==> src/rtl/jtmikie_dwnld_conv.sv <==
// ROM download converter: classifies loader writes into CPU/SCR/OBJ/PROM regions,
// reformats scroll data and object addresses, and tracks byte count and checksum.
module jtmikie_dwnld_conv #(
  parameter logic [21:0] SCR_START  = 22'h0C000,
  parameter logic [21:0] OBJ_START  = 22'h10000,
  parameter logic [24:0] PROM_START = 25'h20000
) (
  input  logic        clk,
  input  logic        rst_n,
  input  logic        downloading,
  input  logic [24:0] ioctl_addr,
  input  logic [7:0]  ioctl_dout,
  input  logic        ioctl_wr,
  output logic [24:0] dwn_addr,
  output logic [7:0]  dwn_dout,
  output logic        dwn_wr,
  output logic [1:0]  region,
  output logic [24:0] byte_cnt,
  output logic [15:0] csum,
  output logic        done
);

  localparam logic [1:0] ST_IDLE = 2'd0;
  localparam logic [1:0] ST_LOAD = 2'd1;
  localparam logic [1:0] ST_DONE = 2'd2;

  localparam logic [1:0] RG_CPU  = 2'd0;
  localparam logic [1:0] RG_SCR  = 2'd1;
  localparam logic [1:0] RG_OBJ  = 2'd2;
  localparam logic [1:0] RG_PROM = 2'd3;

  logic [1:0]  r_state;
  logic [24:0] r_dwn_addr;
  logic [7:0]  r_dwn_dout;
  logic        r_dwn_wr;
  logic [1:0]  r_region;
  logic [24:0] r_byte_cnt;
  logic [15:0] r_csum;

  logic        w_accept;
  logic        w_start;
  logic        w_is_scr;
  logic        w_is_obj;
  logic        w_is_prom;
  logic [1:0]  w_region;
  logic [24:0] w_obj_addr;
  logic [24:0] w_addr;
  logic [7:0]  w_data;

  // A write is taken during a download, including the very cycle it starts.
  assign w_accept  = ioctl_wr && ((r_state == ST_LOAD) || downloading);
  assign w_start   = (r_state == ST_IDLE) && downloading;

  assign w_is_scr  = (ioctl_addr[21:0] >= SCR_START) && (ioctl_addr[21:0] < OBJ_START);
  assign w_is_obj  = (ioctl_addr[21:0] >= OBJ_START) && (ioctl_addr < PROM_START);
  assign w_is_prom = (ioctl_addr >= PROM_START);

  // Object ROM bytes are shuffled so the sprite engine can fetch them linearly.
  always_comb begin
    w_obj_addr      = ioctl_addr;
    w_obj_addr[15]  = ioctl_addr[0];
    w_obj_addr[14]  = ioctl_addr[15];
    w_obj_addr[0]   = ~ioctl_addr[14];
    w_obj_addr[2:1] = ioctl_addr[5:4] + 2'd1;
    w_obj_addr[6:3] = {ioctl_addr[6], ioctl_addr[3:1]};
  end

  always_comb begin
    w_region = RG_CPU;
    w_addr   = ioctl_addr;
    w_data   = ioctl_dout;
    if (w_is_scr) begin
      w_region = RG_SCR;
      w_data   = {ioctl_dout[3:0], ioctl_dout[7:4]};
    end else if (w_is_obj) begin
      w_region = RG_OBJ;
      w_addr   = w_obj_addr;
    end else if (w_is_prom) begin
      w_region = RG_PROM;
    end
  end

  always_ff @(posedge clk or negedge rst_n) begin
    if (!rst_n) begin
      r_state <= ST_IDLE;
    end else begin
      case (r_state)
        ST_IDLE: if (downloading) r_state <= ST_LOAD;
        ST_LOAD: if (!downloading) r_state <= ST_DONE;
        ST_DONE: r_state <= ST_IDLE;
        default: r_state <= ST_IDLE;
      endcase
    end
  end

  always_ff @(posedge clk or negedge rst_n) begin
    if (!rst_n) begin
      r_dwn_addr <= '0;
      r_dwn_dout <= '0;
      r_dwn_wr   <= 1'b0;
      r_region   <= RG_CPU;
    end else begin
      r_dwn_wr <= w_accept;
      if (w_accept) begin
        r_dwn_addr <= w_addr;
        r_dwn_dout <= w_data;
        r_region   <= w_region;
      end
    end
  end

  // A write landing on the start edge is counted after the clear.
  always_ff @(posedge clk or negedge rst_n) begin
    if (!rst_n) begin
      r_byte_cnt <= '0;
      r_csum     <= '0;
    end else if (w_start) begin
      r_byte_cnt <= w_accept ? 25'd1 : 25'd0;
      r_csum     <= w_accept ? {8'd0, ioctl_dout} : 16'd0;
    end else if (w_accept) begin
      if (r_byte_cnt != '1) r_byte_cnt <= r_byte_cnt + 25'd1;
      r_csum <= r_csum + {8'd0, ioctl_dout};
    end
  end

  assign dwn_addr = r_dwn_addr;
  assign dwn_dout = r_dwn_dout;
  assign dwn_wr   = r_dwn_wr;
  assign region   = r_region;
  assign byte_cnt = r_byte_cnt;
  assign csum     = r_csum;
  assign done     = (r_state == ST_DONE);

endmodule

==> config.mk <==
export PLATFORM = ihp-sg13g2
export DESIGN_NAME = jtmikie_dwnld_conv
export DESIGN_NICKNAME = d
export VERILOG_FILES = /design/src/rtl/jtmikie_dwnld_conv.sv
export SDC_FILE = /design/constraint.sdc
export NUM_CORES = 1
export LEC_CHECK = 0
export BUFFER_PORTS_ARGS = -buffer_cell sg13g2_buf_2
export CAP_MARGIN = 20
export CELL_PAD_IN_SITES_DETAIL_PLACEMENT = 1
export CELL_PAD_IN_SITES_GLOBAL_PLACEMENT = 2
export CORE_ASPECT_RATIO = 1.2
export CORE_MARGIN = 18
export CORE_UTILIZATION = 25
export DETAILED_ROUTE_END_ITERATION = 10
export MAX_ROUTING_LAYER = Metal4
export PLACE_DENSITY_LB_ADDON = 0.1
export RECOVER_POWER = 100
export SLEW_MARGIN = 20
export SYNTH_ARGS = -nofsm -noshare
export SYNTH_HDL_FRONTEND = slang
export SYNTH_SLANG_ARGS = --single-unit
==> constraint.sdc <==
create_clock -name clk -period 3.5 [get_ports clk]
set_input_delay 1.05 -clock clk [delete_from_list [all_inputs] [get_ports clk]]
set_output_delay 1.05 -clock clk [all_outputs]
set_load 0.05 [all_outputs]
Yosys cells after proc, flatten, opt, wreduce, memory -nomap -nowiden

Index checks and enable logic that the tools add are counted.

Multiplexer cells: 16
Bitwise operators: 1
Equal/unequal tests: 5
Reductions and logical operators: 10
$lt $le $gt $ge: 5
Add/sub/neg operators: 3

Operator list:

| operator                                                      | count |
|---|---|
| two-way mux 25 bit                                            | 3 |
| two-way mux 16 bit                                            | 4 |
| adder 25 x 1 -> 25 bit (second input constant)                | 1 |
| >= comparator 25 x 18 -> 1 bit (second input constant)        | 1 |
| less-than comparator 25 x 18 -> 1 bit (second input constant) | 1 |
| inequality test 25 bit (second input constant)                | 1 |
| >= comparator 22 x 16 -> 1 bit (second input constant)        | 1 |
| >= comparator 22 x 17 -> 1 bit (second input constant)        | 1 |
| less-than comparator 22 x 17 -> 1 bit (second input constant) | 1 |
| adder 16 x 8 -> 16 bit                                        | 1 |
| two-way mux 8 bit                                             | 2 |
| two-way mux 2 bit                                             | 5 |
| logical AND 1 bit                                             | 4 |
| inequality test 2 bit (second input constant)                 | 2 |
| one-hot mux 2 bit (2 select lines)                            | 1 |
| AND reduction 2 bit                                           | 2 |
| nonzero test 2 bit                                            | 2 |
| adder 2 x 1 -> 2 bit (second input constant)                  | 1 |
| == test 2 x 1 -> 1 bit (second input constant)                | 1 |
| == test 2 bit (second input constant)                         | 1 |
| logical NOT 2 bit                                             | 1 |
| logical OR 1 bit                                              | 1 |
| two-way mux 1 bit                                             | 1 |
| NOT 1 bit                                                     | 1 |

Output and inout port bits: 78
Word-level logic and storage cells: 47
Input bits: 37
Register bits after elaboration: 79

Longest topological paths before layout

Gate-level depths: netlist (run 1).

Word-level depth: 5
Mapped depth: 11
Gate-level depth less buffers: 8

Least setup slack after synthesis (run 1)

No wires, ideal clock.

Kind: input-to-reg
Start: input ioctl_dout[0]
End: register r_csum[15] (netlist: csum[15])
Stages on the path: 10
Library setup time: 0.118 ns
Path buffers: 2
Required time: 3.382 ns
Slack: 1.129 ns
Arrival: 2.253 ns
Cells stage by stage: buf_8 > a21o_2 > a21oi_2 > a21oi_2 > or3_2 > nand4_1 > buf_4 > a221oi_1 > nand3_1 > mux2_1

Word-level cells in the longest chain between the ends: 3

Ends and longest elaborated chain:

| what                   | line | RTL |
|---|---|---|
| from (decl)            | 12   | `input logic [7:0] ioctl_dout,` |
| adder 16 x 8 -> 16 bit | 122  | `r_csum <= r_csum + {8'd0, ioctl_dout};` |
| two-way mux 16 bit     | 120  | `end else if (w_accept) begin` |
| two-way mux 16 bit     | 117  | `end else if (w_start) begin` |
| to (signal assigned)   | 119  | `r_csum <= w_accept ? {8'd0, ioctl_dout} : 16'd0;` |
| to (signal assigned)   | 122  |  |
| to (decl)              | 38   | `logic [15:0] r_csum;` |

Every way passes these cells. The select of a mux whose other input is x is not followed.
A chain may end at the register's enable or synchronous reset.

Worst setup path in the final report (run 1)

Ends and elaborated chain as after synthesis.

==> results of run 1 <==
## worst min path at each step
stage,from,cells after the start,to,slack [ns]
final,dwn_dout[7],2,dwn_dout[7],0.28
after global routing,dwn_dout[5],2,dwn_dout[5],0.30
after CTS,dwn_dout[3],2,dwn_dout[3],0.29
after detailed placement,dwn_dout[3],2,dwn_dout[3],0.28
after global placement,dwn_dout[2],2,dwn_dout[2],0.27
after floorplan,r_state[1],1,r_state[0],0.26
## through the flow
step / power (mW) / instance area, sq um
global placement: 2.06 / 8480
floorplan: 1.88 / 7530
finish: 3.01 / 9090
global route: 3.14 / 9090
CTS: 3.08 / 9240
detailed placement: 2.06 / 8480
## flip-flops by register name (all words and copies together), names as in the netlist
signal / cells
byte_cnt: 25
csum: 16
dwn_dout: 8
dwn_wr: 1
dwn_addr: 25
r_state: 2
region: 2
## cells by family (layout without fill, tap and decap cells)
| group | count (synthesis) | in the layout | share of synthesized area |
|---|---|---|---|
| simple gates | 176 | 176 | 0.200 |
| flops | 79 | 79 | 0.514 |
| compound gates | 74 | 74 | 0.101 |
| buf+inv | 44 | 181 | 0.0540 |
| mux | 31 | 31 | 0.0747 |
| xor+xnor | 29 | 29 | 0.0559 |
## cell usage after synthesis
library cell	count
or2_2	1
mux2_1	31
inv_1	16
and2_1	8
xor2_1	15
nand3b_1	1
a21o_2	1
o21ai_1	27
nor3_1	15
buf_8	4
and4_1	4
buf_4	7
or3_1	1
a21oi_2	3
nand2_1	39
nand2b_1	7
nand3_1	18
buf_1	17
nand2_2	1
a21o_1	8
nor2_1	51
nor4_1	2
or2_1	3
or3_2	1
nor2b_1	11
dfrbpq_1	79
a21oi_1	27
a22oi_1	1
and3_1	5
nand4_1	8
a221oi_1	7
xnor2_1	14
## cells in the final DEF (no fill, tap or decap)
cell type,synthesis,layout
buf_2,0,33
a221oi_1,7,7
nand4_1,8,8
or3_1,1,1
nand3_1,18,18
a21o_2,1,1
nor2b_1,11,11
buf_16,0,16
and3_1,5,5
or3_2,1,1
nand2_2,1,1
or2_2,1,1
nand2_1,39,39
a21oi_2,3,2
nand3b_1,1,1
a21o_1,8,8
buf_1,17,114
nor2_1,51,51
buf_8,4,1
nand2b_1,7,7
nor4_1,2,2
mux2_1,31,31
or2_1,3,3
xnor2_1,14,14
dfrbpq_1,79,79
inv_1,16,17
and4_1,4,4
nor3_1,15,15
o21ai_1,27,27
and2_1,8,8
a21oi_1,27,28
a22oi_1,1,1
xor2_1,15,15
## area by class of cell
| type | instances | share of cell area |
|---|---|---|
| Sequential cell | 79 | 0.426 |
| Multi-Input combinational cell | 310 | 0.357 |
| Timing Repair Buffer | 147 | 0.124 |
| Clock buffer | 17 | 0.0825 |
| Inverter | 16 | 0.00958 |
| Clock inverter | 1 | 0.000599 |
## metal layers
layer,track usage,up-vias,part of all wire
Metal2,0.140,1576,0.54
Metal3,0.0925,8,0.46
Metal5,-,-,0
Metal1,-,1818,-
Metal4,0.000609,0,0.0039
## worst reg2reg max path, delay by kind of cell, from the launching register on
kind	cells	stage delay, ns
AO/OA/AOI/OAI	2	0.51
flip-flops	1	0.19
buffers and inverters	2	0.39
AND/OR/NAND/NOR	3	0.45
multiplexers	1	0.16
## power groups by stage
stage | clock network (mW) | registers, mW | logic, mW
finish | 0.997 | 1.44 | 0.570
detailed placement | 0 | 1.46 | 0.607
global route | 1.06 | 1.46 | 0.625
global placement | 0 | 1.46 | 0.606
floorplan | 0 | 1.62 | 0.255
CTS | 1.02 | 1.45 | 0.610
==> results_dict.tcl, run 1 <==
set metrics [dict create \
    reg2regPathDepth 8 \
    nets 608 \
    num_rows 50 \
    fp.dieH_um 226 \
    vias_per_cell 5.97 \
    fp.coreArea_sq_um 29800 \
    final.setup.worst_slack_ns 1.09 \
    ant_nets 0 \
    fin_util 0.304 \
    seqCellArea_sq_um 3870 \
    drv_fanout 1 \
    grt_pass1_vias 3799 \
    wl_metal4_um 72 \
    violations "max-fanout violations" \
    grt_pass1_wl_um 27700 \
    hold_viol 0 \
    n_tap_cell 0 \
    post_cts_resize_count 0 \
    start_kind "primary input" \
    seqPwrFrac 0.479 \
    combPwrFrac 0.189 \
    crit_path_cell_trace "buf_2 -> a21o_2 -> a21oi_2 -> a21oi_2 -> or3_2 -> nand4_1 -> a221oi_1 -> nand3_1 -> mux2_1" \
    place_ws_ns 0.763 \
    multi_input_area_sq_um 3250 \
    routedLengthmetal2_um 9900 \
    reg2reg_slack_ns 1.68 \
    dp_hpwl_um 14500 \
    wl_metal3_um 8330 \
    ioPinCount 115 \
    cap_violations 0 \
    power_frac_clock 0.331 \
    htreeDepth 4 \
    ir_drop_v 0.00555 \
    crit_buf_inv 1 \
    cp_slowest_cell "a221oi_1" \
    cp_max_fo 8 \
    setup_viol 0 \
    crit_type "in -> reg" \
    syn_nets 470 \
    drt_pass1_iterations 4 \
    grt_overflow 0 \
    drv_slew 0 \
    gp_congestion 0.654 \
    worst_ep_arrival_time_ns 2.59 \
    layout_worst_path_cycle_share 0.688 \
    crit_required_ns 3.68 \
    placed_cells 552 \
    reg2reg_from "r_state[1]" \
    ys_seq_area_frac 0.514 \
    initial_utilization 0.252 \
    antenna_found_initial 0 \
    clock-sinks 79 \
    cts_made_buffers 17 \
    finalSetupTns_ns 0 \
    drc 0 \
    rsz0062_at_grt "no" \
    grt_max_degree 17 \
    yosys_register_bits 79 \
    yosys_warnings 1 \
    die_w_um 194 \
    fin_crit_ns 2.41 \
    cp_common_cell "a21oi_2" \
    drive_gt1_frac 0.0982 \
    hold_slack_ns 0.280 \
    io_buffers 114 \
    synth_cell_type_count 32 \
    cts.path.max_buffers 2 \
    instances_no_fill 570 \
    max_freq_ghz 0.415 \
    area_growth_pct 20.7 \
    synthTopCellsByArea "dfrbpq_1 (51%), mux2_1 (7.5%), nor2_1 (4.9%)" \
    min_path_type "reg -> reg" \
    r2r_end "csum[15]" \
    n_antenna_cell 0 \
    max_slew.worst_pin.slew_ns 0.451 \
    drt_iter0_drc 96 \
    synth_top_area_cell "dfrbpq_1" \
    power_density_nw_per_um2 331 \
    cts_tree "built" \
    vias 3402 \
    critPathCapture "csum[15]" \
    p_sw_mw 0.780 \
    netlist_area_sq_um 7530 \
    startpoint "ioctl_dout[0]" \
    gr-usage-all-layers 0.0791 \
    finClkSkew_ns 0.00510 \
    p_int_mw 2.23 \
    dieArea_sq_um 44000 \
    cts.reportedPaths.clkPinSlew_ns 0.03 \
    wl_um 18300 \
    endpoint_kind "flop" \
    cts_hold_buf 0 \
    slowest_delay_ns 0.39 \
    syn_area_per_cell_sq_um 17.4 \
    yosysTopAreaCellShare 0.514 \
    clk_latency_ns 0.30 \
    status "finished, violations left" \
    wl_per_cell_um 32.1 \
    cts_root_buf "buf_8" \
    cp_top_family "compound AO/OA/AOI/OAI gates" \
    cp.depth 9 \
    slew_headroom 0.820 \
    cts_setup_buffers 0 \
    leakage_nw 1300 \
    syn_inst 433 \
    fillerInstances 2163 \
    swShare 0.259 \
]
Note: power is estimated with default switching activity, not from simulation.
==> inputs of run 2 (changes only) <==
Clock period 3.5 ns to 2.25 ns, I/O delays scaled along.
==> results_dict.tcl, run 2 (synthesized netlist as in run 1, its figures left out) <==
set metrics [dict create \
    reg2regPathDepth 8 \
    grt_pass1_vias 4031 \
    ant_nets 0 \
    violations "max-fanout violations" \
    max_freq_ghz 0.505 \
    n_tap_cell 0 \
    fp.dieH_um 226 \
    r2r_end "csum[15]" \
    final_cell_mix "buf_1 (127), dfrbpq_1 (79), nor2_1 (51), nand2_1 (39), buf_2 (35)" \
    initial_utilization 0.252 \
    crit_buf_inv 1 \
    wl_metal3_um 8460 \
    crit_required_ns 2.43 \
    vias 3487 \
    cts_made_buffers 17 \
    cp_slowest_cell "a221oi_1" \
    n_antenna_cell 0 \
    slew_headroom 0.818 \
    drv_fanout 1 \
    io_buffers 114 \
    antenna_found_initial 0 \
    reg2reg_from "csum[2]" \
    cp_top_family "compound AO/OA/AOI/OAI gates" \
    grt_max_degree 17 \
    setup_viol 0 \
    drive_gt1_frac 0.0974 \
    finClkSkew_ns 0.00782 \
    htreeDepth 4 \
    max_slew.worst_pin.slew_ns 0.455 \
    crit_path_cell_trace "buf_1 -> nor2_1 -> a21o_1 -> a21oi_2 -> or3_2 -> nand4_1 -> a221oi_1 -> nand3_1 -> mux2_1" \
    fillerInstances 2156 \
    worst_ep_arrival_time_ns 2.16 \
    cts_hold_buf 0 \
    status "finished, violations left" \
    layout_commonest_cell "buf_1" \
    leakage_nw 1290 \
    fp.coreArea_sq_um 29800 \
    drt_iter0_drc 144 \
    area_growth_pct 22.1 \
    vias_per_cell 5.96 \
    start_kind "primary input" \
    grt.busiest_layer "Metal2" \
    wl_metal4_um 131 \
    grtUsagemetal4 0 \
    dp_hpwl_um 14600 \
    crit_type "in -> reg" \
    wl_per_cell_um 31.1 \
    power_density_nw_per_um2 509 \
    power.total_mw 4.68 \
    drv_slew 0 \
    cts_setup_buffers 0 \
    ioPinCount 115 \
    min_delay_path_depth 2 \
    drt_pass1_iterations 5 \
    gp_congestion 0.663 \
    post_cts_resize_count 0 \
    min_path_type "reg -> reg" \
    num_rows 50 \
    slowest_delay_ns 0.37 \
    cts_root_buf "buf_8" \
    min_to "dwn_dout[7]" \
    dieArea_sq_um 44000 \
    wl_um 18200 \
    drc 0 \
    min-delay-start "dwn_dout[7]" \
    clk_latency_ns 0.30 \
    metal2_usage 0.140 \
    clock-sinks 79 \
    cp_max_fo 8 \
    finalSetupTns_ns 0 \
    grt_pass1_wl_um 28600 \
    nets 623 \
    endpoint_kind "flop" \
    grt_use_metal3 0.0948 \
    cts.reportedPaths.clkPinSlew_ns 0.03 \
    cap_violations 0 \
    cts_tree "built" \
    grt_overflow 0 \
    hold_viol 0 \
    layout_worst_path_cycle_share 0.880 \
    cts.path.max_buffers 2 \
    die_w_um 194 \
    fin_crit_ns 1.98 \
    routedLengthmetal2_um 9580 \
    ir_drop_v 0.00437 \
    reg2reg_slack_ns 0.55 \
    rsz0062_at_grt "no" \
    gr-usage-all-layers 0.0799 \
]
==> run 2: cell count changes in the layout (fill, tap and decap cells not counted) <==
cell     before  now
buf_1       114  127
buf_2        33   35
a21oi_1      28   29
a21oi_2       2    1
==> run 2: per-stage QoR <==
step	hold WS (ns)	instance area (sq um)	utilization	worst slack, ns	cells
2_1_floorplan	0.262	7530	-	0.254	433
3_3_place_gp	0.275	8610	0.288	0.0932	567
3_5_place_dp	0.277	8610	0.288	0.0331	567
4_1_cts	0.285	9360	0.314	0.363	585
5_1_grt	0.300	9190	0.308	0.102	585
6_report	0.280	9190	0.308	0.269	585
==> run 2: layout make-up <==
class / count / area (sq um) / area share
Multi-Input combinational cell: 310 / 3240 / 0.353
Clock inverter: 1 / 5.44 / 0.000592
Sequential cell: 79 / 3870 / 0.421
Inverter: 16 / 87.1 / 0.00947
Clock buffer: 17 / 749 / 0.0815
Timing Repair Buffer: 162 / 1240 / 0.135
==> run 2: metal layers <==
metal   part of all wire  vias to the layer above
Metal1                 -                     1845
Metal2              0.53                     1628
Metal3              0.47                       14
Metal4            0.0072                        0
Metal5                 0                        -
==> run 2: worst register-to-register path, stage by stage (launching register included) <==
cell and delay (ns):
dfrbpq_1 0.26, nor2_1 0.10, a21o_1 0.14, a21oi_2 0.10, or3_2 0.12, nand4_1 0.17
a221oi_1 0.37, nand3_1 0.16, mux2_1 0.16
==> run 2: how the worst max path moves through the flow <==
stage / from / to / slack, ns / cells after the start
3_3_place_gp: ioctl_dout[0] / csum[15] / 0.09 / 9
6_report: ioctl_dout[2] / csum[15] / 0.27 / 9
2_1_floorplan: ioctl_dout[0] / csum[15] / 0.25 / 10
4_1_cts: ioctl_dout[2] / csum[15] / 0.36 / 9
3_5_place_dp: ioctl_dout[2] / csum[15] / 0.03 / 9
5_1_grt: ioctl_dout[2] / csum[15] / 0.10 / 9
==> run 2: power by group <==
group,internal [mW],switching [mW]
combinational,0.279,0.619
clock,1.06,0.474
sequential,2.13,0.115
==> inputs of run 3 (changes only) <==
Settings changed: REMOVE_ABC_BUFFERS set to 1.
==> results_dict.tcl, run 3 (synthesized netlist as in run 1, its figures left out) <==
set metrics [dict create \
    n_tap_cell 0 \
    power_density_nw_per_um2 507 \
    slowest_delay_ns 0.27 \
    rsz0062_at_grt "no" \
    io_buffers 114 \
    instances_no_fill 587 \
    hold_viol 0 \
    setup_viol 0 \
    power.total_mw 4.67 \
    ant_nets 0 \
    crit_required_ns 2.44 \
    place_ws_ns 0.0233 \
    drv_fanout 1 \
    endpoint_kind "flop" \
    min-delay-start "dwn_addr[1]" \
    ir_drop_v 0.00320 \
    drv_slew 0 \
    ioPinCount 115 \
    cp_slowest_cell "a221oi_1" \
    min_path_type "reg -> reg" \
    fillerInstances 2174 \
    area_growth_pct 22.2 \
    final_cell_mix "buf_1 (132), dfrbpq_1 (79), nor2_1 (51), nand2_1 (39), buf_2 (32)" \
    wl_metal4_um 126 \
    start_kind "primary input" \
    wl_metal3_um 8000 \
    drt_pass1_iterations 4 \
    n_antenna_cell 0 \
    wl_per_cell_um 30.4 \
    crit_path_cell_trace "buf_2 -> a21o_2 -> a21oi_2 -> a21oi_1 -> or3_2 -> nand4_1 -> buf_1 -> a221oi_1 -> nand3_1 -> mux2_1" \
    cts_setup_buffers 0 \
    drt_iter0_drc 111 \
    die_w_um 194 \
    placed_cells 569 \
    grt_overflow 0 \
    clock-sinks 79 \
    grt_pass1_wl_um 27700 \
    gr-usage-all-layers 0.0784 \
    startpoint "ioctl_dout[0]" \
    antenna_found_initial 0 \
    cts_made_buffers 17 \
    post_cts_resize_count 0 \
    vias 3428 \
    htreeDepth 4 \
    clk_latency_ns 0.31 \
    layout_worst_path_cycle_share 0.883 \
    routedLengthmetal2_um 9710 \
    grt_max_degree 17 \
    drive_gt1_frac 0.0920 \
    status "finished, violations left" \
    num_rows 50 \
    cap_violations 0 \
    place_area_sq_um 8610 \
    cts_tree "built" \
    crit_type "in -> reg" \
    cts.reportedPaths.clkPinSlew_ns 0.03 \
    fp.coreArea_sq_um 29800 \
    final.setup.worst_slack_ns 0.263 \
    violations "max-fanout violations" \
    reg2reg_from "csum[2]" \
    slew_headroom 0.899 \
    worst_ep_arrival_time_ns 2.18 \
    dp_hpwl_um 14400 \
    finClkSkew_ns 0.0270 \
    dieArea_sq_um 44000 \
    cts_hold_buf 0 \
    final_area_sq_um 9200 \
    fp.dieH_um 226 \
    initial_utilization 0.252 \
    nets 625 \
    layout_commonest_cell "buf_1" \
    gp_congestion 0.626 \
    leakage_nw 1290 \
    max_slew.worst_pin.slew_ns 0.253 \
    vias_per_cell 5.84 \
    cts.path.max_buffers 2 \
    drc 0 \
    cts_root_buf "buf_8" \
    grt_pass1_vias 3866 \
    fin_crit_ns 1.99 \
    cp_max_fo 7 \
    wl_um 17800 \
    max_freq_ghz 0.503 \
]
run 3: cell count changes in the layout (fill, tap and decap cells not counted), sizes merged:
cell and change:
buf +2
run 3: report_power, final:
part,total (mW),switching (mW),internal [mW]
Clock,1.53,0.466,1.07
Combinational,0.892,0.613,0.279
Sequential,2.24,0.114,2.13
run 3: stage by stage:
stage / TNS, ns / util / hold slack, ns
2_1_floorplan: -7.03 / - / 0.262
3_3_place_gp: 0 / 0.289 / 0.275
3_5_place_dp: 0 / 0.289 / 0.279
4_1_cts: 0 / 0.314 / 0.288
5_1_grt: 0 / 0.308 / 0.307
6_report: 0 / 0.308 / 0.283
run 3: final cells by class:
type                            instances  area, sq um  share of cell area
Inverter                               16         87.1             0.00946
Clock inverter                          1         5.44            0.000591
Timing Repair Buffer                  164         1250               0.136
Clock buffer                           17          749              0.0814
Sequential cell                        79         3870               0.421
Multi-Input combinational cell        310         3240               0.352
run 3: path summary, 6_finish.rpt:
path                                     to  slack (ns)  depth (start not counted)
min in group asynchronous       byte_cnt[3]        0.62                          1
max in group asynchronous         region[1]        1.08                          3
worst min-delay path            dwn_addr[1]        0.28                          2
worst min register to register  dwn_addr[1]        0.28                          2
worst max register to register     csum[15]        0.48                          9
worst max-delay path               csum[15]        0.26                         10
run 3: layer usage:
layer,vias to the layer above,part of all wire,global-route usage
Metal1,1856,-,-
Metal2,1560,0.54,0.141
Metal3,12,0.45,0.0905
Metal4,0,0.0071,0
Metal5,-,0,-
run 3: critical path: cells and delay by family:
kind	cells	cell delay, ns
buffers and inverters	2	0.24
AO/OA/AOI/OAI	4	0.66
multiplexers	1	0.15
AND/OR/NAND/NOR	3	0.45
